==> src/rtl/pmu_pkg.sv <==
// Shared definitions for the PMU request path: mode-vector field encodings, reserved
// vectors and the request FSM state type, common to the controller and power manager.
package pmu_pkg;

    typedef enum logic [1:0] {
        ClkSrcClk     = 2'b00,
        ClkSrcPll     = 2'b01,
        ClkSrcDiv     = 2'b10,
        ClkSrcInvalid = 2'b11
    } clk_src_e;

    typedef enum logic [1:0] {
        DivFr1     = 2'b00,
        DivFr2     = 2'b01,
        DivFr3     = 2'b10,
        DivInvalid = 2'b11
    } div_sel_e;

    typedef struct packed {
        div_sel_e div_sel;
        clk_src_e clock3;
        clk_src_e clock2;
        clk_src_e clock1;
    } pmu_vec_t;

    typedef enum logic [1:0] {
        StIdle = 2'b00,
        StReq  = 2'b01,
        StDone = 2'b10
    } pmu_state_e;

    localparam logic [7:0] RESET_MODE = 8'h20;
    localparam logic [7:0] SLEEP_VEC  = 8'h2A;
    localparam logic [7:0] ERR_CLEAR  = 8'hFF;

    function automatic logic vec_is_valid(input logic [7:0] v);
        pmu_vec_t f;
        f = pmu_vec_t'(v);
        return (f.clock1 != ClkSrcInvalid) && (f.clock2 != ClkSrcInvalid) &&
               (f.clock3 != ClkSrcInvalid) && (f.div_sel != DivInvalid);
    endfunction

endpackage

==> src/rtl/pmu_idle_timer.sv <==
// Inactivity timer: a seconds prescaler feeding a seconds counter. Fires a single expire
// pulse after IdleSecs quiet seconds, then holds until activity reloads it.
module pmu_idle_timer #(
    parameter int unsigned TicksPerSec = 12000000,
    parameter int unsigned IdleSecs    = 20
) (
    input  logic clk_i,
    input  logic rst_ni,
    input  logic activity_i,
    output logic expire_o
);

    localparam int unsigned PreW = (TicksPerSec > 1) ? $clog2(TicksPerSec) : 1;
    localparam int unsigned SecW = (IdleSecs > 1) ? $clog2(IdleSecs) : 1;
    localparam logic [PreW-1:0] PreMax = PreW'(TicksPerSec - 1);
    localparam logic [SecW-1:0] SecMax = SecW'(IdleSecs - 1);

    logic [PreW-1:0] pre_q, pre_d;
    logic [SecW-1:0] sec_q, sec_d;
    logic            done_q, done_d;
    logic            pre_wrap, sec_last;

    assign pre_wrap = (pre_q == PreMax);
    assign sec_last = (sec_q == SecMax);
    // Activity in the same cycle suppresses expiry.
    assign expire_o = !done_q && !activity_i && pre_wrap && sec_last;

    always_comb begin
        pre_d  = pre_q;
        sec_d  = sec_q;
        done_d = done_q;
        if (activity_i) begin
            pre_d  = '0;
            sec_d  = '0;
            done_d = 1'b0;
        end else if (!done_q) begin
            if (pre_wrap) begin
                pre_d = '0;
                if (sec_last) begin
                    done_d = 1'b1;
                end else begin
                    sec_d = sec_q + 1'b1;
                end
            end else begin
                pre_d = pre_q + 1'b1;
            end
        end
    end

    always_ff @(posedge clk_i) begin
        if (!rst_ni) begin
            pre_q  <= '0;
            sec_q  <= '0;
            done_q <= 1'b0;
        end else begin
            pre_q  <= pre_d;
            sec_q  <= sec_d;
            done_q <= done_d;
        end
    end

endmodule

==> src/rtl/pmu_request_ctrl.sv <==
// CPU-port mode requests to the power manager over a four-phase change/change_ack handshake.
// Define PMU_AUTO_SLEEP_EN to add idle-timer driven auto sleep and wake-on-activity.
module pmu_request_ctrl
    import pmu_pkg::*;
#(
    parameter int unsigned TICKS_PER_SEC = 12000000,
    parameter int unsigned IDLE_SECS     = 20,
    parameter logic [7:0]  PORT_ADDR     = 8'hF0,
    parameter int unsigned ACK_TIMEOUT   = 255
) (
    input  logic       clk,
    input  logic       reset,
    input  logic       io_wr,
    input  logic [7:0] io_addr,
    input  logic [7:0] io_data,
    input  logic       activity,
    input  logic       change_ack,
    output logic       change,
    output logic [7:0] change_vector,
    output logic [7:0] cur_mode,
    output logic       busy,
    output logic       err
);

    localparam int unsigned CntW = $clog2(ACK_TIMEOUT + 1);
    localparam logic [CntW-1:0] CntMax = CntW'(ACK_TIMEOUT - 1);

    pmu_state_e      state_q;
    logic            change_q, busy_q, err_q;
    logic [7:0]      vec_q, cur_mode_q, pend_vec_q;
    logic            pend_valid_q;
    logic [CntW-1:0] cnt_q;

    logic       wr_hit, wr_clear, wr_bad, wr_ok;
    logic       auto_valid;
    logic [7:0] auto_vec;
    logic       new_valid, cand_valid, timeout;
    logic [7:0] new_vec, cand_vec;

    assign wr_hit   = io_wr && (io_addr == PORT_ADDR);
    assign wr_clear = wr_hit && (io_data == ERR_CLEAR);
    assign wr_bad   = wr_hit && !wr_clear && !vec_is_valid(io_data);
    assign wr_ok    = wr_hit && !wr_clear && vec_is_valid(io_data);

`ifdef PMU_AUTO_SLEEP_EN
    logic       expire, wake_req, sleep_req;
    logic [7:0] wake_q;

    pmu_idle_timer #(
        .TicksPerSec (TICKS_PER_SEC),
        .IdleSecs    (IDLE_SECS)
    ) u_idle_timer (
        .clk_i      (clk),
        .rst_ni     (reset),
        .activity_i (activity),
        .expire_o   (expire)
    );

    assign wake_req   = activity && (cur_mode_q == SLEEP_VEC);
    assign sleep_req  = expire && (cur_mode_q != SLEEP_VEC);
    assign auto_valid = (wake_req || sleep_req) && !wr_hit;
    assign auto_vec   = wake_req ? wake_q : SLEEP_VEC;

    always_ff @(posedge clk) begin
        if (!reset) begin
            wake_q <= RESET_MODE;
        end else if (sleep_req && !wr_hit) begin
            wake_q <= cur_mode_q;
        end
    end
`else
    logic unused_activity;
    assign unused_activity = ^{activity, 32'(TICKS_PER_SEC), 32'(IDLE_SECS)};
    assign auto_valid      = 1'b0;
    assign auto_vec        = 8'h00;
`endif

    assign new_valid = wr_ok || auto_valid;
    assign new_vec   = wr_ok ? io_data : auto_vec;
    // A fresh request bypasses the buffer so IDLE can issue it on the very next edge.
    assign cand_valid = new_valid || pend_valid_q;
    assign cand_vec   = new_valid ? new_vec : pend_vec_q;
    assign timeout    = (state_q == StReq) && !change_ack && (cnt_q == CntMax);

    always_ff @(posedge clk) begin
        if (!reset) begin
            state_q      <= StIdle;
            change_q     <= 1'b0;
            vec_q        <= 8'h00;
            cur_mode_q   <= RESET_MODE;
            busy_q       <= 1'b0;
            err_q        <= 1'b0;
            pend_valid_q <= 1'b0;
            pend_vec_q   <= 8'h00;
            cnt_q        <= '0;
        end else begin
            if (wr_bad || timeout) begin
                err_q <= 1'b1;
            end else if (wr_clear) begin
                err_q <= 1'b0;
            end
            if ((state_q != StIdle) && new_valid) begin
                pend_valid_q <= 1'b1;
                pend_vec_q   <= new_vec;
            end
            unique case (state_q)
                StIdle: begin
                    // The candidate is consumed here whether issued or discarded as redundant.
                    pend_valid_q <= 1'b0;
                    if (cand_valid && (cand_vec != cur_mode_q)) begin
                        state_q  <= StReq;
                        change_q <= 1'b1;
                        vec_q    <= cand_vec;
                        busy_q   <= 1'b1;
                        cnt_q    <= '0;
                    end
                end
                StReq: begin
                    if (change_ack) begin
                        state_q    <= StDone;
                        change_q   <= 1'b0;
                        cur_mode_q <= vec_q;
                    end else if (timeout) begin
                        state_q  <= StIdle;
                        change_q <= 1'b0;
                        busy_q   <= 1'b0;
                    end else begin
                        cnt_q <= cnt_q + 1'b1;
                    end
                end
                StDone: begin
                    if (!change_ack) begin
                        state_q <= StIdle;
                        busy_q  <= 1'b0;
                    end
                end
                default: begin
                    state_q  <= StIdle;
                    change_q <= 1'b0;
                    busy_q   <= 1'b0;
                end
            endcase
        end
    end

    assign change        = change_q;
    assign change_vector = vec_q;
    assign cur_mode      = cur_mode_q;
    assign busy          = busy_q;
    assign err           = err_q;

endmodule

==> config.mk <==
export PLATFORM = ihp-sg13g2
export DESIGN_NAME = pmu_request_ctrl
export DESIGN_NICKNAME = d
export VERILOG_FILES = /design/src/rtl/pmu_pkg.sv /design/src/rtl/pmu_idle_timer.sv /design/src/rtl/pmu_request_ctrl.sv
export SDC_FILE = /design/constraint.sdc
export NUM_CORES = 1
export LEC_CHECK = 0
export BUFFER_PORTS_ARGS = -buffer_cell sg13g2_buf_2
export CORE_MARGIN = 24
export CORE_UTILIZATION = 57
export CTS_CLUSTER_SIZE = 5
export DETAILED_ROUTE_END_ITERATION = 8
export PLACE_DENSITY = 0.79
export SKIP_CTS_REPAIR_TIMING = 1
export SLEW_MARGIN = 30
export SYNTH_ARGS = -nofsm -noshare
export SYNTH_HDL_FRONTEND = slang
export SYNTH_SLANG_ARGS = --single-unit
==> constraint.sdc <==
create_clock -name clk -period 2.3 [get_ports clk]
set_input_delay 0.46 -clock clk [delete_from_list [all_inputs] [get_ports clk]]
set_output_delay 0.46 -clock clk [all_outputs]
set_load 0.005 [all_outputs]
**After elaboration in Yosys (flattened, before gate mapping)**

Index checks and enable logic that the tools add are counted.

- Bits in registers: 38
- Input port bits: 21
- Output and inout port bits: 19

- Add/subtract/negate cells: 1
- Equal/unequal tests: 16
- Multiplexer cells: 20
- Bitwise gates (word level): 2
- Reductions and logical operators: 28

Operators by type and width:

| kind | count |
|---|---|
| 8-bit 2-to-1 mux | 5 |
| 8-bit == test, second input constant | 3 |
| 2-bit != test, second input constant | 9 |
| 8-bit one-hot mux with 2 select lines | 1 |
| 1-bit logical AND | 12 |
| 8-bit by 1-bit adder with 8-bit output, second input constant | 1 |
| 2-bit 2-to-1 mux | 4 |
| 8-bit != test | 1 |
| 4-bit AND reduction | 2 |
| 1-bit 2-to-1 mux | 7 |
| 1-bit one-hot mux with 3 select lines | 2 |
| 2-bit one-hot mux with 3 select lines | 1 |
| 3-bit AND reduction | 2 |
| 2-bit nonzero test | 3 |
| 2-bit AND reduction | 2 |
| 1-bit logical NOT | 3 |
| 3-bit != test, second input constant | 1 |
| 2-bit by 1-bit == test with 1-bit output, second input constant | 1 |
| 2-bit == test, second input constant | 1 |
| 2-bit logical NOT | 1 |
| 1-bit logical OR | 2 |
| 1-bit NOT | 2 |
| 2-bit OR reduction | 1 |

**Depth between registers and ports, before layout**

Gate-level depths: netlist (run 1).

- Depth in word-level cells: 12
- Gate-level depth with buffers: 10
- Gate-level depth less buffers: 7

**Worst setup path before layout (run 1)**

No wires, ideal clock.

- Path type: input -> register
- Start: in io_wr
- End: reg cnt_q[1]
- Setup time: 0.118 ns
- Data arrival time: 1.649 ns
- Required time: 2.182 ns
- Path slack: 0.532 ns
- Stages on the path: 8
- Path buffers: 1
- Path through: and3_1 -> nand4_1 -> nor2_2 -> mux2_1 -> nor4_2 -> buf_2 -> o21ai_1 -> mux2_1

- Word-level cells in the longest chain between the ends: 11

Ends and longest elaborated chain:

| item | line | source |
|---|---|---|
| start, declared | pmu_request_ctrl.sv:13 | `input logic io_wr,` |
| 1-bit logical AND * | pmu_request_ctrl.sv:40 | `assign wr_hit = io_wr && (io_addr == PORT_ADDR);` |
| 1-bit logical AND | pmu_request_ctrl.sv:41 | `assign wr_clear = wr_hit && (io_data == ERR_CLEAR);` |
| 1-bit logical NOT | pmu_request_ctrl.sv:43 | `assign wr_ok = wr_hit && !wr_clear && vec_is_valid(io_data);` |
| 1-bit logical AND * (2 in series) | pmu_request_ctrl.sv:43 |  |
| 8-bit 2-to-1 mux | pmu_request_ctrl.sv:79 | `assign new_vec = wr_ok ? io_data : auto_vec;` |
| 8-bit 2-to-1 mux | pmu_request_ctrl.sv:82 | `assign cand_vec = new_valid ? new_vec : pend_vec_q;` |
| 8-bit != test | pmu_request_ctrl.sv:110 | `if (cand_valid && (cand_vec != cur_mode_q)) begin` |
| 1-bit logical AND * | pmu_request_ctrl.sv:110 |  |
| 2-bit != test (no source line) * | -- |  |
| 4-bit AND reduction (no source line) * | -- |  |
| end signal, assigned | pmu_request_ctrl.sv:128 | `cnt_q <= cnt_q + 1'b1;` |
| end, declared | pmu_request_ctrl.sv:32 | `logic [CntW-1:0] cnt_q;` |

Mark *: on every way between the ends. The rest lies on a longest branch, timed or not.
A chain may end at the register's enable or synchronous reset.

**Final worst setup path (run 1)**

- Start: in io_wr
- End: reg vec_q[6] (netlist: change_vector[6])

- Word-level cells in the longest chain between the ends: 10

Ends and longest elaborated chain:

| item | line | source |
|---|---|---|
| 1-bit logical AND * | pmu_request_ctrl.sv:40 |  |
| 1-bit logical AND | pmu_request_ctrl.sv:41 |  |
| 1-bit logical NOT | pmu_request_ctrl.sv:43 |  |
| 1-bit logical AND * (2 in series) | pmu_request_ctrl.sv:43 |  |
| 8-bit 2-to-1 mux | pmu_request_ctrl.sv:79 |  |
| 8-bit 2-to-1 mux | pmu_request_ctrl.sv:82 |  |
| 8-bit != test | pmu_request_ctrl.sv:110 |  |
| 1-bit logical AND | pmu_request_ctrl.sv:110 |  |
| 2-bit AND reduction (no source line) | -- |  |
| end signal, assigned | pmu_request_ctrl.sv:113 | `vec_q <= cand_vec;` |
| end, declared | pmu_request_ctrl.sv:30 | `logic [7:0] vec_q, cur_mode_q, pend_vec_q;` |

Marks and branches as above.

==> out/summary.txt, run 1 <==
Avg Vias per Cell: 5.802
Power Total: 1238 uW
R2r setup slk: 550 ps
Mean area per synthesized cell: 15.12 um2
CP max FO: 8
Die W: 134.6 um
CP Capture Type: register
IO Count: 40
Worst-Margin Slew: 507.2 ps
Clock Latency Late Sink: 220 ps
CP Launch Point: io_wr
Count of cell types in the netlist: 30
Power share of the combinational group: 3.9%
Setup TNS: 0 ps
FP Rows: 22
Initial core utilization: 59.55%
Worst EP arrival: 2010 ps
Top-area cell type share of the netlist area: 43.51%
Clock Power Share: 24.3%
CP Launch Type: input pin
DR vias: 2,164
Synth area leader: dfrbpq_1
Max H-tree Level: 3
Critical path class: in -> reg
First drt pass iteration count: 4
Slowest-stage cell, CP: nor4_2
Reg power frac: 71.8%
Unrepaired setup endpoints after global routing: no
CP Buf/Inv Count: 3
Worst Hold Class: reg -> reg
Diodes inserted: 0
Final setup vio count: 0
CTS clk-pin slew, worst paths: 50 ps
Antenna violations before repair: 0
GRT Total Usage: 6.584%
Worst Path Required: 2390 ps
Post-Syn Area: 4278 um2
Top-count cell post-synth: a21oi_1
Int Pwr: 1052 uW
Worst path max stage delay: 400 ps
ANT nets after route: 0
Post-synthesis register bit count: 38
Worst Reg-to-Reg Cells: 8
TritonCTS clock tree: built
Number of global-route vias before repair: 2,190
Max cap viols: 0
Worst r2r src: cur_mode[4]
Largest net degree at the start of global routing: 9
Relative slew slack: 79.77%
Final Skew: 7.537 ps
Post-synthesis instance total: 283
Max-fanout violation count: 0
Dpl hpwl: 6604 um
P_leak: 0.1516 uW
Fin. Hold Viols: 0
Worst path depth: 10
GPL Wtd Cong: 0.5552
Slew Limit Fails: 0
Sw power: 185.9 uW
Min Tclk post-route: 1922 ps
Most frequent cells after synthesis: 40 x a21oi_1, 38 x dfrbpq_1, 37 x nand2_1, 18 x nand3_1, 17 x nor3_1
FF-to-FF End: change_vector[6]
Nets: 394
Largest cells by area after synthesis: dfrbpq_1 44%, a21oi_1 8.5%, nand2_1 6.3%, mux2_1 5.1%, nand3_1 3.8%
Sw Share: 15.02%
Drt total wl: 8323 um
Max VDD drop: 3046 uV
Worst Setup EP: change_vector[6]
Port bufs: 38
Clk buf depth: 2
Synth Flop Type: dfrbpq_1
Share of layout cells above drive strength 1: 13.40%
Synth warn: 1
Clock Sinks: 38
Sequential area share after synthesis: 43.51%
GR Overflow Total: 0
Fmax: 520.2 MHz
DRC violations left: 0
Critical path's top delay family: simple AND/OR/NAND/NOR gates
Die Y: 134.6 um
Period utilization: 83.58%
Hold Startpoint: busy
Status: completed
Num CTS Buffers: 9
Die area: 18,130 um2
Power per cell area: 247.7 nW/um2
Avg WL per Cell: 22.31 um
Crit-path cells: buf_2, and3_1, nand4_1, buf_1, nor4_1, nor4_1, nor4_2, buf_1, nor3_1, nor3_1
Core area: 7185 um2
Tapcell Cnt: 0
Area grow syn2layout: 16.79%
CTS root buf: buf_4
First-pass GRT wire length: 13,440 um
Initial drt markers: 160
worst min-delay path, stage by stage (launching register included):
cell	delay (ps)
dfrbpq_1	180
nand2_1	30
a21oi_1	50
registers in the layout, indices dropped and copies added (netlist names):
signal         count
state_q            2
change_vector      8
pend_vec_q         8
cur_mode           8
cnt_q              8
err                1
change             1
pend_valid_q       1
busy               1
layout by cell type, fill, tap and decap left out, drive strengths merged, types with 9 or more instances in the layout:
master / n
buf: 69
a21oi: 40
dfrbpq: 38
tiehi: 38
nand2: 37
nand3: 18
nor3: 17
o21ai: 15
mux2: 12
nand2b: 12
nor2b: 11
inv: 10
and2: 9
per-stage QoR:
| stage | setup WS (ps) | utilization [%] | hold WS [ps] | instance area (um2) | cells |
|---|---|---|---|---|---|
| 2_1_floorplan | 532.5 | - | 285.5 | 4547 | 320 |
| 3_3_place_gp | 214.6 | 67.58 | 288.6 | 4855 | 362 |
| 3_5_place_dp | 173.2 | 67.58 | 294.1 | 4855 | 362 |
| 4_1_cts | 394.2 | 69.55 | 306.6 | 4997 | 373 |
| 5_1_grt | 180.3 | 69.55 | 330.6 | 4997 | 373 |
| 6_report | 377.7 | 69.55 | 305.4 | 4997 | 373 |
metal layers:
metal	global-route usage [%]	up-vias	wire [um]	part of all wire [%]
Metal5	0	-	0	0
Metal4	0	0	142	1.7
Metal3	10.72	28	3882	47
Metal2	16.21	975	4298	52
Metal1	-	1161	-	-
cell type report:
cell class	instances	area [um2]
tie	38	275.8
inverter	8	43.55
fill	392	2188
multi-input combinational	218	2170
clock inverter	2	10.89
clock buffer	9	130.6
sequential	38	1862
timing repair buffer	60	504.4
how the worst min path moves through the flow:
stage	end	cells past startpoint	slack [ps]
final	busy	2	310
after CTS	busy	2	310
after floorplan	busy	2	290
after global placement	busy	2	290
after global routing	change_vector[1]	2	330
after detailed placement	busy	2	290
power by group through the flow:
stage / Combinational (uW) / Sequential, uW / Clock, uW
2_1_floorplan: 25.5 / 900 / 0
3_5_place_dp: 46.5 / 901 / 0
4_1_cts: 46.6 / 889 / 306
5_1_grt: 54.3 / 888 / 331
3_3_place_gp: 45.4 / 900 / 0
6_report: 47.7 / 889 / 301
cell families (layout without fill, tap and decap cells):
logic type / Yosys count / after routing / synth area share [%]
buf+inv: 26 / 79 / 5.598
mux: 12 / 12 / 5.089
other cells: 1 / 38 / 0.1696
simple gates: 141 / 141 / 30.58
compound gates: 58 / 58 / 12.68
xor+xnor: 7 / 7 / 2.375
flops: 38 / 38 / 43.51
(Power assumes the default switching activity.)
==> inputs of run 2 (changes only) <==
--- a/config.mk
+++ b/config.mk
@@ -7,10 +7,10 @@
 export LEC_CHECK = 0
 export BUFFER_PORTS_ARGS = -buffer_cell sg13g2_buf_2
 export CORE_MARGIN = 24
-export CORE_UTILIZATION = 57
+export CORE_UTILIZATION = 52
 export CTS_CLUSTER_SIZE = 5
 export DETAILED_ROUTE_END_ITERATION = 8
-export PLACE_DENSITY = 0.79
+export PLACE_DENSITY = 0.76
 export SKIP_CTS_REPAIR_TIMING = 1
 export SLEW_MARGIN = 30
 export SYNTH_ARGS = -nofsm -noshare
==> constraint.sdc (replaced) <==
create_clock -name clk -period 1.7 [get_ports clk]
set_input_delay 0.34 -clock clk [delete_from_list [all_inputs] [get_ports clk]]
set_output_delay 0.34 -clock clk [all_outputs]
set_load 0.005 [all_outputs]
==> run 2 against run 1 <==
- final cell count up 6.2%
- critical path depth unchanged
- clock power up 35%
- clock skew about the same
- register-to-register slack worse by 420 ps
- sequential power up 35%
- worst hold slack better by 1.5 ps
- die area up 6.1%
- largest cell class unchanged
- count of clock-buffer cells in the layout unchanged
- setup slack worse by 250 ps
- flip-flop and latch count unchanged
- routed wire length up 7.6%
==> out/summary.txt, run 2 (synthesized netlist as in run 1, its figures left out) <==
Share of layout cells above drive strength 1: 14.90% (+1.5 points)
Num CTS Buffers: 9 (unchanged)
Commonest non-fill, non-tap cell in the layout: buf_2
Initial drt markers: 189 (+18%)
Slew Limit Fails: 0 (unchanged)
First drt pass iteration count: 4 (unchanged)
Final setup vio count: 0 (unchanged)
GR Overflow Total: 0 (unchanged)
Worst Hold Class: reg -> reg
P_leak: 0.1818 uW (+20%)
Sw power: 254.1 uW (+37%)
CP Capture Type: register
Avg WL per Cell: 22.61 um (+1.3%)
Drt total wl: 8952 um (+7.6%)
Port bufs: 38 (unchanged)
Worst Reg-to-Reg Cells: 8 (unchanged)
IO Count: 40 (unchanged)
Worst path max stage delay: 300 ps (-100 ps)
Setup TNS: 0 ps (unchanged)
Nets: 417 (+5.8%)
Worst r2r src: cur_mode[4]
Initial core utilization: 54.53% (-5.0 points)
DRC violations left: 0 (unchanged)
Unrepaired setup endpoints after global routing: no
Worst path depth: 10 (unchanged)
CTS clk-pin slew, worst paths: 40 ps (about the same)
R2r setup slk: 130 ps (-420 ps)
FP Rows: 23 (+4.5%)
CTS root buf: buf_4
Worst-Margin Slew: 355.5 ps (-151.7 ps)
DP Worst Slack: -62.80 ps (-236.0 ps)
Max H-tree Level: 3 (unchanged)
Final Skew: 7.220 ps (-0.3168 ps)
DR vias: 2,298 (+6.2%)
Period utilization: 92.72%
Max cap viols: 0 (unchanged)
Relative slew slack: 85.82% (+6.0 points)
TritonCTS clock tree: built
Crit-path cells: buf_2, and3_1, and4_1, buf_1, nand3_1, and3_1, or4_1, buf_4, a21oi_1, mux2_1
Commonest non-fill, non-tap cells in the layout: 41 x buf_2, 40 x a21oi_1, 38 x dfrbpq_1, 38 x tiehi
FF-to-FF End: cnt_q[4]
Min Tclk post-route: 1576 ps
Status: completed
CP Launch Type: input pin
Critical path class: in -> reg
Worst Path Required: 1810 ps (-580 ps)
Clock Latency Late Sink: 230 ps (about the same)
Die area: 19,240 um2 (+6.1%)
CP Buf/Inv Count: 3 (unchanged)
Worst EP arrival: 1690 ps (-320 ps)
Number of global-route vias before repair: 2,316 (+5.8%)
Largest net degree at the start of global routing: 9 (unchanged)
Die W: 138.7 um (+3.0%)
CP max FO: 8 (unchanged)
Die Y: 138.7 um (+3.0%)
Diodes inserted: 0 (unchanged)
Critical path's top delay family: simple AND/OR/NAND/NOR gates
Clk buf depth: 2 (unchanged)
GRT Total Usage: 6.583% (about the same)
Reg power frac: 71.5% (-0.3 points)
Worst Setup EP: cnt_q[4]
Clock Sinks: 38 (unchanged)
Int Pwr: 1429 uW (+36%)
ANT nets after route: 0 (unchanged)
Critical Path Most Common Cell: and3_1
Power share of the combinational group: 4.5% (+0.6 points)
Avg Vias per Cell: 5.803 (about the same)
Core area: 7845 um2 (+9.2%)
Slowest-stage cell, CP: or4_1
First-pass GRT wire length: 14,470 um (+7.7%)
Fmax: 634.4 MHz
GPL Wtd Cong: 0.5436 (-2.1%)
Sw Share: 15.09% (+0.073 points)
Max-fanout violation count: 0 (unchanged)
Setup ws final: 123.8 ps (-254.0 ps)
Max VDD drop: 4531 uV (+49%)
Tapcell Cnt: 0 (unchanged)
Clock Power Share: 24.0% (-0.3 points)
CP Launch Point: io_wr
Power per cell area: 322.2 nW/um2 (+30%)
Fin. Hold Viols: 0 (unchanged)
Dpl hpwl: 7186 um (+8.8%)
Antenna violations before repair: 0 (unchanged)
Area grow syn2layout: 22.14%
[run 2: cell types whose count changed in the layout (fill, tap and decap cells not counted)]
cell	before	now
nor4_1	5	4
buf_2	38	41
buf_1	22	37
nor4_2	1	2
buf_4	9	13
buf_8	0	1
[run 2: cell type report]
class / count / area [um2]
fillers: 419 / 2620
clock buffers: 9 / 130.6
multi-input cells: 218 / 2181
flip-flops and latches: 38 / 1862
inverters: 8 / 43.55
tie cells: 38 / 275.8
clock inverters: 2 / 10.89
repair buffers: 83 / 722.1
[run 2: worst min path at each step]
stage                           from  slack (ps)               end  depth (start not counted)
floorplan                       busy         290              busy                          2
global placement                busy         290              busy                          2
detailed placement  change_vector[7]         300  change_vector[7]                          2
CTS                 change_vector[7]         310  change_vector[7]                          2
global route                    busy         330              busy                          2
finish                          busy         310              busy                          2
[run 2: worst register-to-register path: stages (launching register included)]
cell and delay (ps):
dfrbpq_1 260, nor2b_1 70, nor4_2 160, nand4_1 160, mux2_1 170, or4_1 300, buf_4 130, a21oi_1 90
mux2_1 110
[run 2: power by group through the flow]
stage          Sequential [uW]  Combinational [uW]  Clock (uW)
2_1_floorplan             1220                34.5           0
3_3_place_gp              1220                69.8           0
3_5_place_dp              1220                72.3           0
4_1_cts                   1200                72.8         416
5_1_grt                   1200                85.0         457
6_report                  1200                75.8         405
[run 2: per-layer routing]
layer	routed length, um	vias to the layer above	track usage [%]
Metal5	0	-	0
Metal3	4039	65	10.04
Metal1	-	1214	-
Metal4	398	0	0
Metal2	4514	1019	17.12
[run 2: stage by stage]
step	instances	total power, uW	utilization [%]	hold WS, ps	instance area [um2]
6_report	396	1684	66.61	306.9	5225
4_1_cts	396	1692	66.47	312.0	5215
3_3_place_gp	385	1288	64.66	294.5	5073
2_1_floorplan	320	1253	-	285.5	4547
5_1_grt	396	1743	66.61	329.1	5225
3_5_place_dp	385	1291	64.66	299.9	5073
